This run uses the IHP SG13G2 PDK with a modified .lib file. The gates' delay, capacitance and power values were changed, so the results differ from those of the original IHP SG13G2. The other PDK files (.lef, .gds, wire RC) are unchanged.

### config.mk
export PLATFORM = ihp-sg13g2
export DESIGN_NAME = pc_fetch_unit
export DESIGN_NICKNAME = d
export VERILOG_FILES = /design/src/rtl/pc_fetch_unit.sv
export SDC_FILE = /design/constraint.sdc
export NUM_CORES = 1
export LEC_CHECK = 0
export BUFFER_PORTS_ARGS = -buffer_cell sg13g2_buf_2
export CAP_MARGIN = 10
export CORE_AREA = 35 35 233 236
export CTS_BUF_LIST = sg13g2_buf_4 sg13g2_buf_8
export DETAILED_ROUTE_END_ITERATION = 8
export DIE_AREA = 0 0 268 271
export LIB_FILES = /design/modified/sg13g2_stdcell_typ_1p20V_25C.lib
export PLACE_DENSITY_LB_ADDON = 0.08
export SYNTH_ARGS = -nofsm -noshare
export SYNTH_HDL_FRONTEND = slang
export SYNTH_SLANG_ARGS = --single-unit
### constraint.sdc
create_clock -name clk -period 3.9 [get_ports clk]
set_clock_uncertainty 0.15 [all_clocks]
set_input_delay 0.39 -clock clk [delete_from_list [all_inputs] [get_ports clk]]
set_output_delay 0.39 -clock clk [all_outputs]
set_load 0.01 [all_outputs]
### src/rtl/pc_fetch_unit.sv
// Program counter and instruction-fetch sequencer: FETCH -> EXEC -> FETCH/HALT.
// Optional misaligned-target trap enabled by defining PC_FETCH_MISALIGN_TRAP_EN.
module pc_fetch_unit #(
    parameter int                    PC_WIDTH    = 64,
    parameter int                    INSTR_WIDTH = 32,
    parameter logic [PC_WIDTH-1:0]   RESET_PC    = '0
) (
    input  logic                     clk,
    input  logic                     rst,
    output logic                     imem_req,
    output logic [PC_WIDTH-1:0]      imem_addr,
    input  logic                     imem_ready,
    input  logic [INSTR_WIDTH-1:0]   imem_rdata,
    output logic [INSTR_WIDTH-1:0]   ir,
    output logic                     ir_valid,
    output logic [PC_WIDTH-1:0]      pc,
    output logic [PC_WIDTH-1:0]      pc_plus4,
    input  logic                     exec_done,
    input  logic                     halt_req,
    input  logic [1:0]               PS,
    input  logic [PC_WIDTH-1:0]      br_offset,
    input  logic [3:0]               cond,
    input  logic [PC_WIDTH-1:0]      PC_in,
    input  logic [3:0]               Status,
    output logic                     halted,
    output logic                     fault
);

    typedef enum logic [1:0] {
        S_FETCH = 2'b00,
        S_EXEC  = 2'b01,
        S_HALT  = 2'b10,
        S_FAULT = 2'b11
    } state_t;

    state_t              state;
    logic [PC_WIDTH-1:0] br_shift;
    logic [PC_WIDTH-1:0] br_target;
    logic [PC_WIDTH-1:0] next_pc;

    // Status is {V,C,N,Z}; odd codes below 1110 invert the even base test.
    function automatic logic cond_eval(input logic [3:0] c, input logic [3:0] s);
        logic v, cf, n, z, r;
        v  = s[3];
        cf = s[2];
        n  = s[1];
        z  = s[0];
        case (c[3:1])
            3'd0:    r = z;
            3'd1:    r = cf;
            3'd2:    r = n;
            3'd3:    r = v;
            3'd4:    r = cf & ~z;
            3'd5:    r = (n == v);
            3'd6:    r = ~z & (n == v);
            default: r = 1'b1;
        endcase
        if (c[0] && (c[3:1] != 3'd7))
            r = ~r;
        return r;
    endfunction

    assign br_shift  = br_offset << 2;
    assign br_target = pc + br_shift;
    assign pc_plus4  = pc + PC_WIDTH'(4);
    assign imem_addr = pc;
    // Gated by rst so an in-flight request drops for the whole reset window.
    assign imem_req  = (state == S_FETCH) && !rst;

    always_comb begin
        next_pc = pc_plus4;
        case (PS)
            2'b00:   next_pc = pc_plus4;
            2'b01:   next_pc = br_target;
            2'b10:   next_pc = PC_in;
            default: next_pc = cond_eval(cond, Status) ? br_target : pc_plus4;
        endcase
    end

    always_ff @(posedge clk) begin
        if (rst) begin
            state    <= S_FETCH;
            pc       <= RESET_PC;
            ir       <= '0;
            ir_valid <= 1'b0;
            halted   <= 1'b0;
            fault    <= 1'b0;
        end else begin
            case (state)
                S_FETCH: begin
                    if (imem_ready) begin
                        ir       <= imem_rdata;
                        ir_valid <= 1'b1;
                        state    <= S_EXEC;
                    end
                end
                S_EXEC: begin
                    if (exec_done) begin
                        ir_valid <= 1'b0;
                        if (halt_req) begin
                            halted <= 1'b1;
                            state  <= S_HALT;
                        end else begin
                            pc <= next_pc;
`ifdef PC_FETCH_MISALIGN_TRAP_EN
                            if (next_pc[1:0] != 2'b00) begin
                                fault <= 1'b1;
                                state <= S_FAULT;
                            end else begin
                                state <= S_FETCH;
                            end
`else
                            state <= S_FETCH;
`endif
                        end
                    end
                end
                S_HALT:  state <= S_HALT;
                S_FAULT: state <= S_FAULT;
                default: state <= S_FETCH;
            endcase
        end
    end

endmodule

### ihp-sg13g2_excerpts/config.mk
# Excerpt of ihp-sg13g2/config.mk
# A value set with ?= is a default, which the design's own settings replace.
export DONT_USE_CELLS += \
sg13g2_lgcp_1 \
sg13g2_sighold \
sg13g2_slgcp_1 \
sg13g2_dfrbp_2
export IO_PLACER_V ?= Metal2
export IO_PLACER_H ?= Metal3
export CORE_MARGIN ?= 17.5
export PLACE_DENSITY ?= 0.65
export MIN_ROUTING_LAYER    ?= Metal2
export MAX_ROUTING_LAYER    ?= Metal5
### ihp-sg13g2_excerpts/tech.lef
# Excerpt of ihp-sg13g2/lef/sg13g2_tech.lef
LAYER Metal1
  TYPE ROUTING ;
  DIRECTION HORIZONTAL ;
  PITCH 0.42 ;
  WIDTH 0.16 ;
END Metal1
LAYER Metal2
  TYPE ROUTING ;
  DIRECTION VERTICAL ;
  PITCH 0.48 ;
  WIDTH 0.20 ;
END Metal2
LAYER Metal3
  TYPE ROUTING ;
  DIRECTION HORIZONTAL ;
  PITCH 0.42 ;
  WIDTH 0.20 ;
END Metal3
LAYER Metal4
  TYPE ROUTING ;
  DIRECTION VERTICAL ;
  PITCH 0.48 ;
  WIDTH 0.20 ;
END Metal4
LAYER Metal5
  TYPE ROUTING ;
  DIRECTION HORIZONTAL ;
  PITCH 0.42 ;
  WIDTH 0.20 ;
END Metal5
# Excerpt of ihp-sg13g2/lef/sg13g2_stdcell.lef
SITE CoreSite
  CLASS CORE ;
  SIZE 0.48 BY 3.78 ;
END CoreSite
### ihp-sg13g2_excerpts/setRC.tcl
# Excerpt of ihp-sg13g2/setRC.tcl
# kohm/um and pF/um, for estimates until the routed wires are extracted.
set_layer_rc -layer Metal2 -resistance 2.53519E-03 -capacitance 1.69121E-04
set_layer_rc -layer Metal3 -resistance 1.54329E-03 -capacitance 1.82832E-04
set_layer_rc -layer Metal4 -resistance 6.31424E-04 -capacitance 1.66454E-04
set_layer_rc -layer Metal5 -resistance 6.84051E-04 -capacitance 8.57431E-05
set_wire_rc -signal -resistance 2.07259E-03 -capacitance 1.73072E-04
set_wire_rc -clock -resistance 2.48603E-03 -capacitance 1.44812E-04
### ihp-sg13g2_excerpts/modified/cells.lib
/* modified .lib (not the original values) */
/* An excerpt, not the whole library; the values are the modified ones that the flow read. Cells:
   for some kinds of gate, the type with the most instances after synthesis. It also covers part of
   the worst setup path after synthesis. Some of that path's arcs have their delay table, with only
   the index points near the path's slews and loads. Where several tables fit an arc's edges, the
   slowest sets its delay; tables that set no delay on this path are left out. Further tables are
   examples, with their first few index points only. Everything else is left out. */
/* /design/modified/sg13g2_stdcell_typ_1p20V_25C.lib (modified) */
library (sg13g2_stdcell_typ_1p20V_25C) {
  delay_model : table_lookup;
  capacitive_load_unit (1,pf);
  leakage_power_unit : "1pW";
  time_unit : "1ns";
  voltage_unit : "1V";
  nom_voltage : 1.2;
  power_lut_template (POWER_7x7ds1) {
    variable_1 : input_transition_time;
    variable_2 : total_output_net_capacitance;
  }
  lu_table_template (TIMING_DELAY_7x7ds1) {
    variable_1 : input_net_transition;
    variable_2 : total_output_net_capacitance;
  }
  power_lut_template (passive_POWER_7x1ds1) {
    variable_1 : input_transition_time;
  }
  cell (sg13g2_a21oi_1) {
    area : 9.072;
    cell_leakage_power : 218.651;
    pin (Y) {
      direction : "output";
      function : "!((A1*A2)+B1)";
      internal_power () {
        related_pin : "B1";
        rise_power (POWER_7x7ds1) {
          index_1 ("0.0186, 0.0966, 0.174");
          index_2 ("0.001, 0.0234");
          values ( \
            "0.00388041, 0.00465464", \
            "0.00377756, 0.00422402", \
            "0.00404402, 0.00409156" \
          );
        }
      }
    }
    pin (A1) {
      direction : "input";
      capacitance : 0.0030742;
    }
    pin (A2) {
      direction : "input";
      capacitance : 0.00311048;
    }
    pin (B1) {
      direction : "input";
      capacitance : 0.00293586;
    }
  }
  cell (sg13g2_a221oi_1) {
    area : 14.5152;
    pin (Y) {
      direction : "output";
      function : "!((A1*A2)+(B1*B2)+C1)";
      timing () {
        related_pin : "B1";
        timing_sense : negative_unate;
        timing_type : combinational;
        when : "(A1 * !A2 * B2 * !C1)";
        cell_rise (TIMING_DELAY_7x7ds1) {
          index_1 ("0.0186, 0.0966");
          index_2 ("0.001, 0.0234, 0.039");
          values ( \
            "0.137427, 0.426574, 0.624653", \
            "0.175831, 0.469368, 0.668307" \
          );
        }
      }
    }
    pin (A1) {
      direction : "input";
      capacitance : 0.00302588;
    }
    pin (A2) {
      direction : "input";
      capacitance : 0.00306252;
    }
    pin (B1) {
      direction : "input";
      capacitance : 0.00298302;
    }
    pin (B2) {
      direction : "input";
      capacitance : 0.003081;
    }
    pin (C1) {
      direction : "input";
      capacitance : 0.00291302;
    }
  }
  cell (sg13g2_and2_1) {
    area : 9.072;
    cell_leakage_power : 309.623;
    pin (X) {
      direction : "output";
      function : "(A*B)";
    }
    pin (A) {
      direction : "input";
      capacitance : 0.00302565;
    }
    pin (B) {
      direction : "input";
      capacitance : 0.00301798;
    }
  }
  cell (sg13g2_and2_2) {
    area : 10.8864;
    pin (X) {
      direction : "output";
      function : "(A*B)";
      timing () {
        related_pin : "B";
        timing_sense : positive_unate;
        timing_type : combinational;
        cell_rise (TIMING_DELAY_7x7ds1) {
          index_1 ("0.0186, 0.0966");
          index_2 ("0.001, 0.0468, 0.078");
          values ( \
            "0.132164, 0.251254, 0.318616", \
            "0.183579, 0.303748, 0.371193" \
          );
        }
      }
    }
    pin (A) {
      direction : "input";
      capacitance : 0.00302098;
    }
    pin (B) {
      direction : "input";
      capacitance : 0.00303833;
    }
  }
  cell (sg13g2_buf_1) {
    area : 7.2576;
    cell_leakage_power : 226.15;
    pin (X) {
      direction : "output";
      function : "A";
    }
    pin (A) {
      direction : "input";
      capacitance : 0.00258026;
    }
  }
  cell (sg13g2_buf_4) {
    area : 14.5152;
    pin (X) {
      direction : "output";
      function : "A";
      timing () {
        related_pin : "A";
        timing_sense : positive_unate;
        timing_type : combinational;
        cell_fall (TIMING_DELAY_7x7ds1) {
          index_1 ("0.0186, 0.0966, 0.174");
          index_2 ("0.001, 0.0936, 0.156");
          values ( \
            "0.113025, 0.229229, 0.293327", \
            "0.18072, 0.29875, 0.363131", \
            "0.22539, 0.347196, 0.41152" \
          );
        }
      }
    }
    pin (A) {
      direction : "input";
      capacitance : 0.00422045;
    }
  }
  cell (sg13g2_dfrbpq_1) {
    area : 48.9888;
    cell_leakage_power : 847.457;
    pin (Q) {
      direction : "output";
      function : "IQ";
      timing () {
        related_pin : "CLK";
        timing_sense : non_unate;
        timing_type : rising_edge;
        cell_rise (TIMING_DELAY_7x7ds1) {
          index_1 ("0.0186, 0.0966");
          index_2 ("0.001, 0.0234");
          values ( \
            "0.164128, 0.232634", \
            "0.203577, 0.272687" \
          );
        }
      }
    }
    pin (CLK) {
      direction : "input";
      capacitance : 0.00282507;
      internal_power () {
        rise_power (passive_POWER_7x1ds1) {
          index_1 ("0.0186, 0.0966");
          values ( \
            "0.0129248, 0.0124728" \
          );
        }
      }
    }
    pin (D) {
      direction : "input";
      capacitance : 0.00144801;
    }
    pin (RESET_B) {
      direction : "input";
      capacitance : 0.00518839;
    }
    ff (IQ,IQN) {
      clear : "RESET_B'";
      clocked_on : "CLK";
      next_state : "D";
    }
  }
  cell (sg13g2_inv_1) {
    area : 5.4432;
    cell_leakage_power : 114.666;
    pin (Y) {
      direction : "output";
      function : "!(A)";
      timing () {
        related_pin : "A";
        timing_sense : negative_unate;
        timing_type : combinational;
        cell_rise (TIMING_DELAY_7x7ds1) {
          index_1 ("0.0186, 0.0966");
          index_2 ("0.001, 0.0234, 0.039");
          values ( \
            "0.0285849, 0.118007, 0.17811", \
            "0.0553684, 0.177057, 0.239555" \
          );
        }
      }
    }
    pin (A) {
      direction : "input";
      capacitance : 0.00295347;
    }
  }
  cell (sg13g2_mux2_1) {
    area : 18.144;
    cell_leakage_power : 431.093;
    pin (X) {
      direction : "output";
      function : "(!S*A0)+(S*A1)";
      timing () {
        related_pin : "A0";
        timing_sense : positive_unate;
        timing_type : combinational;
        cell_rise (TIMING_DELAY_7x7ds1) {
          index_1 ("0.0186, 0.0966");
          index_2 ("0.001, 0.0234, 0.039");
          values ( \
            "0.108867, 0.206182, 0.267351", \
            "0.157805, 0.255578, 0.31688" \
          );
        }
      }
    }
    pin (A0) {
      direction : "input";
      capacitance : 0.00344788;
    }
    pin (A1) {
      direction : "input";
      capacitance : 0.00357692;
    }
    pin (S) {
      direction : "input";
      capacitance : 0.00626238;
    }
  }
  cell (sg13g2_nand2_1) {
    area : 7.2576;
    cell_leakage_power : 177.115;
    pin (Y) {
      direction : "output";
      function : "!(A*B)";
    }
    pin (A) {
      direction : "input";
      capacitance : 0.00337654;
    }
    pin (B) {
      direction : "input";
      capacitance : 0.0034844;
    }
  }
  cell (sg13g2_nand2b_1) {
    area : 9.072;
    pin (Y) {
      direction : "output";
      function : "!(!A_N*B)";
      timing () {
        related_pin : "A_N";
        timing_sense : positive_unate;
        timing_type : combinational;
        cell_rise (TIMING_DELAY_7x7ds1) {
          index_1 ("0.0966, 0.174");
          index_2 ("0.001, 0.0234, 0.039");
          values ( \
            "0.0888587, 0.157544, 0.203001", \
            "0.110734, 0.180048, 0.225432" \
          );
        }
      }
    }
    pin (A_N) {
      direction : "input";
      capacitance : 0.00262335;
    }
    pin (B) {
      direction : "input";
      capacitance : 0.00353968;
    }
  }
  cell (sg13g2_nor2_1) {
    area : 7.2576;
    cell_leakage_power : 179.944;
    pin (Y) {
      direction : "output";
      function : "!(A+B)";
    }
    pin (A) {
      direction : "input";
      capacitance : 0.00386166;
    }
    pin (B) {
      direction : "input";
      capacitance : 0.00370721;
    }
  }
  cell (sg13g2_nor4_2) {
    area : 21.7728;
    pin (Y) {
      direction : "output";
      function : "!(A+B+C+D)";
      timing () {
        related_pin : "D";
        timing_sense : negative_unate;
        timing_type : combinational;
        cell_rise (TIMING_DELAY_7x7ds1) {
          index_1 ("0.0186, 0.0966");
          index_2 ("0.001, 0.0468");
          values ( \
            "0.0958895, 0.523468", \
            "0.133267, 0.562918" \
          );
        }
      }
    }
    pin (A) {
      direction : "input";
      capacitance : 0.00731378;
    }
    pin (B) {
      direction : "input";
      capacitance : 0.00726079;
    }
    pin (C) {
      direction : "input";
      capacitance : 0.00720352;
    }
    pin (D) {
      direction : "input";
      capacitance : 0.00702814;
    }
  }
  cell (sg13g2_o21ai_1) {
    area : 9.072;
    cell_leakage_power : 287.473;
    pin (Y) {
      direction : "output";
      function : "!((A1+A2)*B1)";
      timing () {
        related_pin : "A1";
        timing_sense : negative_unate;
        timing_type : combinational;
        cell_fall (TIMING_DELAY_7x7ds1) {
          index_1 ("0.0186, 0.0966, 0.174");
          index_2 ("0.001, 0.0234, 0.039");
          values ( \
            "0.0746117, 0.227628, 0.331815", \
            "0.117872, 0.284254, 0.389193", \
            "0.144716, 0.33214, 0.441225" \
          );
        }
      }
    }
    pin (A1) {
      direction : "input";
      capacitance : 0.003911;
    }
    pin (A2) {
      direction : "input";
      capacitance : 0.0038751;
    }
    pin (B1) {
      direction : "input";
      capacitance : 0.00372317;
    }
  }
  cell (sg13g2_or2_1) {
    area : 9.072;
    cell_leakage_power : 195.321;
    pin (X) {
      direction : "output";
      function : "(A+B)";
      timing () {
        related_pin : "A";
        timing_sense : positive_unate;
        timing_type : combinational;
        cell_rise (TIMING_DELAY_7x7ds1) {
          index_1 ("0.0186, 0.0966");
          index_2 ("0.001, 0.0234");
          values ( \
            "0.062567, 0.135799", \
            "0.103819, 0.177631" \
          );
        }
      }
    }
    pin (A) {
      direction : "input";
      capacitance : 0.00274031;
    }
    pin (B) {
      direction : "input";
      capacitance : 0.0025498;
    }
  }
  cell (sg13g2_tiehi) {
    area : 7.2576;
    cell_leakage_power : 84.7765;
    pin (L_HI) {
      direction : "output";
      function : "1";
    }
  }
  cell (sg13g2_xnor2_1) {
    area : 14.5152;
    cell_leakage_power : 461.598;
    pin (Y) {
      direction : "output";
      function : "!(A^B)";
      timing () {
        related_pin : "A";
        timing_sense : non_unate;
        timing_type : combinational;
        cell_rise (TIMING_DELAY_7x7ds1) {
          index_1 ("0.0186, 0.0966, 0.174");
          index_2 ("0.001, 0.0234, 0.039");
          values ( \
            "0.0707149, 0.24234, 0.359251", \
            "0.106519, 0.284158, 0.401543", \
            "0.128761, 0.320277, 0.438676" \
          );
        }
      }
      internal_power () {
        related_pin : "B";
        rise_power (POWER_7x7ds1) {
          index_1 ("0.0186, 0.0966, 0.174");
          index_2 ("0.001, 0.0234, 0.039");
          values ( \
            "0.00803421, 0.00800082, 0.00781854", \
            "0.00769364, 0.00785287, 0.00781418", \
            "0.00769928, 0.00786695, 0.00781141" \
          );
        }
      }
    }
    pin (A) {
      direction : "input";
      capacitance : 0.00702724;
    }
    pin (B) {
      direction : "input";
      capacitance : 0.00636039;
    }
  }
}
# results with the modified .lib
======== After elaboration in Yosys (flattened, before gate mapping) ========
Cells that the tools add are included.
cells by class
  add/subtract/negate cells ............... 2
  equal/unequal tests ..................... 15
  mux-type cells .......................... 13
  bitwise logic cells ..................... 5
  reductions and logical operators ........ 13
operators with widths
  operator                                             count
  case mux 64 bit (3 select lines)                     1
  adder 64 x 3 -> 64 bit, second input constant        1
  adder 64 bit                                         1
  2-to-1 mux 64 bit                                    1
  equality test 3 bit, second input constant           3
  AND reduction 3 bit                                  3
  case mux 2 bit (4 select lines)                      1
  case mux 1 bit (7 select lines)                      1
  equality test 2 bit, second input constant           3
  equality test 3 x 2 -> 1 bit, second input constant  2
  2-to-1 mux 2 bit                                     3
  2-to-1 mux 1 bit                                     5
  equality test 2 x 1 -> 1 bit, second input constant  2
  zero test 2 bit                                      2
  != test 2 bit, second input constant                 2
  AND reduction 2 bit                                  2
  equality test 3 x 1 -> 1 bit, second input constant  1
  zero test 3 bit                                      1
  != test 3 bit, second input constant                 1
  inverter 1 bit                                       3
  OR reduction 3 bit                                   1
  bitwise AND 1 bit                                    2
  logical AND 1 bit                                    2
  case mux 1 bit (2 select lines)                      1
  3 further kinds                                      3
word-level totals
  register bits after elaboration ......... 100
  bits of input ports ..................... 175
  output and inout port bits .............. 228
  word-level logic and storage cells ...... 53

======== Depth between registers and ports, before layout ========
  word-level depth ........................ 9
  mapped depth ............................ 17
  mapped depth without buffers ............ 13

======== Least setup slack after synthesis ========
OpenSTA, ideal clock, no wires.
  path kind ............................... flip-flop to flip-flop
  start ................................... register pc[5], in the netlist imem_addr[5]
  end ..................................... register pc[63], in the netlist imem_addr[63]
  setup time .............................. 137 ps
  arrival time ............................ 3,824 ps
  data required time ...................... 3,613 ps
  slack ................................... -211 ps
  stages on the path, launching flop included .. 18
  buffers on the path ..................... 4
  clock period less this slack ............ 4,111 ps
  cell sequence ........................... dfrbpq_1 buf_8 and4_1 buf_8 nand4_1 buf_4 nor4_2 nand4_1 buf_4 nor4_2 and3_2 and4_2 and2_1 and2_2 o21ai_1 a221oi_1 nand2b_1 nand3_1
on the way
  cells in the longest elaborated chain, start to end .. 3
  elaborated cells between the ends (all ways) .. 4
  those cells by class .................... add/sub (2); mux (2)
RTL lines
  item                                                    line    source
  from (decl)                                             16      output logic [PC_WIDTH-1:0] pc,
  from (signal assigned)                                  104     pc <= next_pc;
  adder 64 x 3 -> 64 bit or adder 64 bit (tied branches)  65, 64
  2-to-1 mux 64 bit                                       76      default: next_pc = cond_eval(cond, Status) ? br_target : pc_plus4;
  case mux 64 bit (3 select lines) *                      72      case (PS)
Every way passes the cells marked *; elsewhere a longest branch is shown, timed or not.
A chain may end at the register's enable or synchronous reset.

======== Final worst setup path ========
  start ................................... register pc[2], in the netlist imem_addr[2]
  end ..................................... output pc_plus4[60]
on the way
  cells in the longest elaborated chain, start to end .. 1
RTL lines
  item                    line  source
  adder 64 x 3 -> 64 bit  65    assign pc_plus4 = pc + PC_WIDTH'(4);
  to (decl)               17    output logic [PC_WIDTH-1:0] pc_plus4,
Every way passes these cells.

======== The excerpt's cells in the synthesized netlist ========
instances and area
  cell              count  area (um^2)
  nand2_1           176    1,277.3
  buf_1             164    1,190.2
  a21oi_1           141    1,279.2
  o21ai_1           121    1,097.7
  xnor2_1           115    1,669.2
  nor2_1            111    805.6
  a221oi_1          102    1,480.6
  dfrbpq_1          100    4,898.9
  inv_1             77     419.1
  and2_1            43     390.1
  nand2b_1          20     181.4
  or2_1             20     181.4
  buf_4             8      116.1
  nor4_2            3      65.3
  mux2_1            3      54.4
  and2_2            1      10.9
  tiehi             1      7.3
  other types (20)  342    3,861.5
  all cells         1,548  18,986.3

======== Slew, load and delay along the worst setup path after synthesis ========
OpenSTA, ideal clock, no wires.
start of the path
  path kind ............................... flip-flop to flip-flop
  clock arrival at the launching flip-flop .. 0.0000 ns
arc by arc
  cell      arc       edges         slew at the input (ns)  load capacitance (pF)  cell delay (ns)
  dfrbpq_1  CLK to Q  rise to rise  0.0000                  0.0225                 0.2205
  buf_8     A to X    rise to rise  0.1048                  0.0353                 0.1990
  and4_1    D to X    rise to rise  0.0626                  0.0099                 0.2885
  buf_8     A to X    rise to rise  0.1002                  0.0248                 0.1887
  nand4_1   C to Y    rise to fall  0.0534                  0.0040                 0.1197
  buf_4     A to X    fall to fall  0.0983                  0.0347                 0.2247
  nor4_2    B to Y    fall to rise  0.0779                  0.0132                 0.3072
  nand4_1   D to Y    rise to fall  0.2802                  0.0040                 0.1778
  buf_4     A to X    fall to fall  0.1029                  0.0201                 0.2087
  nor4_2    D to Y    fall to rise  0.0597                  0.0229                 0.3208
  and3_2    C to X    rise to rise  0.3942                  0.0096                 0.3722
  and4_2    D to X    rise to rise  0.0810                  0.0131                 0.3322
  and2_1    B to X    rise to rise  0.0971                  0.0071                 0.1851
  and2_2    B to X    rise to rise  0.0706                  0.0134                 0.1990
  o21ai_1   A1 to Y   rise to fall  0.0764                  0.0030                 0.1212
  a221oi_1  B1 to Y   fall to rise  0.0771                  0.0027                 0.1879
  nand2b_1  A_N to Y  rise to rise  0.1539                  0.0034                 0.1125
  nand3_1   A to Y    rise to fall  0.0467                  0.0015                 0.0582
end of the path
  arrival time ............................ 3.8239 ns
  data required time ...................... 3.6134 ns
  slack ................................... -0.2105 ns

# results with the modified .lib
==> impl_results.md <==
- Initial DRC Count: 1047
- Crit Reg-Reg Startpoint: imem_addr[4]$_SDFFE_PP0P_
- Antenna viol nets, final: 0
- Largest fanout on the critical path: 3
- Layout Nets: 2491
- PortBufs: 399
- Routed len/inst: 30.1 um
- Leak Pwr: 1550 nW
- Register bit count reported by yosys: 100
- Pwr/cell area: 117 nW/um^2
- R2r setup slk: -280 ps
- Placed cell areas: 24100 sq um
- Max Cap Viol: 0
- Root Driver: buf_8
- Startpoint Class: register
- Detailed placement HPWL: 57600 um
- Final Worst Setup Slack: -514 ps
- Total CTS buffers: 17
- Yosys warning total: 1
- Non-Filler Instances: 2329
- Core area: 38900 sq um
- Residual DRC: 0
- Placement Setup Slack: -439 ps
- Commonest cells after routing, fill and taps aside: 451 x buf_2, 370 x buf_1, 166 x nand2_1
- IO Count: 403
- Hold_sp: halt_req
- WS Path Type: register to output pin
- Setup violators final: 44
- Achievable Freq: 227 MHz
- Skew-Pair Late Insertion Delay: 500 ps
- Critical path data required time: 3360 ps
- Die width: 268 um
- Post-synth top area cell: dfrbpq_1
- Top cells by area, synth: dfrbpq_1 26%, xnor2_1 8.8%, a221oi_1 7.8%, a21oi_1 6.7%, nand2_1 6.7%
- Register area share after synthesis: 0.258
- Reg clk slew, reported paths: 70 ps
- Routability Congestion: 0.626
- First-pass GRT wire length: 99700 um
- H-tree depth: 4
- Peak supply drop: 2740 uV
- Largest net degree at the start of global routing: 17
- Primary FF master, synth: dfrbpq_1
- Gr usage total: 0.120
- Slew Limit Fails: 0
- Status: finished with violations
- Fin crit period: 4410 ps
- Starting Density: 0.488
- Critical Path Source: imem_addr[2]$_SDFFE_PP0P_
- Worst Path Arrival: 3870 ps
- Period utilisation layout: 1.13
- Die Span Y: 271 um
- Area Overhead vs Synth: 38.7%
- Max-fanout violation count: 1
- Vias in the first global route: 13400
- Mapped Cells: 1548
- FP Rows: 52
- Ant. Diodes: 0
- Routed wire length: 70200 um
- Setup total negative slack: -7520 ps
- Num tapcells: 0
- # fillers: 2135
- Synth cell types: 37
- Finished Cell Area: 26300 sq um
- CTS tree: built
- Cell area after synthesis: 19000 sq um
- Via density per instance: 5.98
- Failing checks: fanout limit, setup timing
- HP Class: input port to register
- Clock sinks: 100
- Relative slew slack: 0.751
- Die area: 72600 sq um
- Fraction of layout cells with a size suffix above 1: 0.239
- GR Overflow Total: 0
- RSZ-0062 raised after global routing: yes
- Vias: 13900
- Synthesized area per cell: 12.3 sq um
- Share of the synthesized area in the top cell type: 0.258
- Placed insts: 2173
- Commonest non-fill, non-tap cell in the layout: buf_2
- CTS max path bufs: 2
- Worst setup EP type: output pin
- Initial antenna violation count: 0
- DR pass1 iterations: 5
- Worst Max-Slew Pin Slew: 625 ps
- Hold violation count in the final report: 0
## area by class of cell
cell class              instances  area (sq um)  share of cell area
multi-input cells            1155         12200               0.465
repair buffers                864          7540               0.286
flip-flops and latches        100          4910               0.186
tie cells                     101           733              0.0278
inverters                      77           419              0.0159
clock buffers                  17           401              0.0152
clock inverters                15          81.6             0.00310
## sequential cells by signal, summed over array words and instances (netlist names)
| signal | flops |
|---|---|
| ir_valid | 1 |
| halted | 1 |
| ir | 32 |
| state | 2 |
| imem_addr | 64 |
## per-stage QoR
step                      hold WS (ps)  total power, mW   util
after floorplan                    195             2.12      -
after global placement             178             2.39  0.621
after detailed placement           186             2.40  0.621
after CTS                         5.91             3.06  0.663
after global routing              43.3             3.19  0.677
final                             83.8             3.08  0.677
## repair_timing
| action | CTS | global route |
|---|---|---|
| gates cloned | 0 | 0 |
| hold buffers | 33 | 1 |
| pin swaps | 41 | 88 |
| setup buffers | 60 | 53 |
| setup endpoints to repair | 44 | 75 |
| gates resized for setup | 42 | 65 |
| hold endpoints to repair | 33 | 1 |
## layer usage
layer   up-vias  wire [um]  global-route usage  share of wire
Metal5        -         24                   0        0.00034
Metal4        6       4550             0.00586          0.065
Metal3      622      31100               0.194           0.44
Metal2     6450      34500               0.291           0.49
Metal1     6853          -                   -              -
## cell usage after synthesis (10+ instances only)
| library cell | n |
|---|---|
| a21o_1 | 31 |
| a21oi_1 | 141 |
| a221oi_1 | 102 |
| a22oi_1 | 36 |
| and2_1 | 43 |
| and3_1 | 13 |
| buf_1 | 164 |
| buf_2 | 37 |
| dfrbpq_1 | 100 |
| inv_1 | 77 |
| nand2_1 | 176 |
| nand2b_1 | 20 |
| nand3_1 | 42 |
| nand4_1 | 20 |
| nor2_1 | 111 |
| nor3_1 | 52 |
| nor4_1 | 17 |
| o21ai_1 | 121 |
| or2_1 | 20 |
| or3_1 | 10 |
| xnor2_1 | 115 |
| xor2_1 | 49 |
## final timing paths
kind,end,cells after the start
setup / recovery,pc_plus4[60],14
hold / removal,state[1]$_SDFFE_PP0P_,3
setup reg to reg,imem_addr[50]$_SDFFE_PP0P_,17
hold reg to reg,ir[7]$_SDFFE_PP0P_,2
## cells by family (layout without fill, tap and decap cells)
kind of cell | Yosys count | count (layout) | share of synthesized area
buf+inv | 291 | 973 | 0.115
other cells | 2 | 101 | 0.000765
simple gates | 557 | 557 | 0.254
mux | 3 | 3 | 0.00287
compound gates | 431 | 431 | 0.244
xor+xnor | 164 | 164 | 0.125
flops | 100 | 100 | 0.258
## worst max-delay path: stages (launching register included)
cell and delay, ps:
dfrbpq_2 220, and4_1 290, buf_1 200, buf_1 170, nand3_1 240, nor4_2 360, and4_1 370, and2_2 230
nand4_1 170, or2_1 200, nor2_2 100, nand4_1 190, nor2_1 190, xor2_1 220, buf_2 240
## report_power, final
| part | total [mW] | internal (mW) | switching (mW) |
|---|---|---|---|
| logic | 0.715 | 0.315 | 0.399 |
| clock network | 0.661 | 0.340 | 0.320 |
| registers | 1.70 | 1.67 | 0.0317 |
No activity file was read; power rests on OpenSTA's default activity.
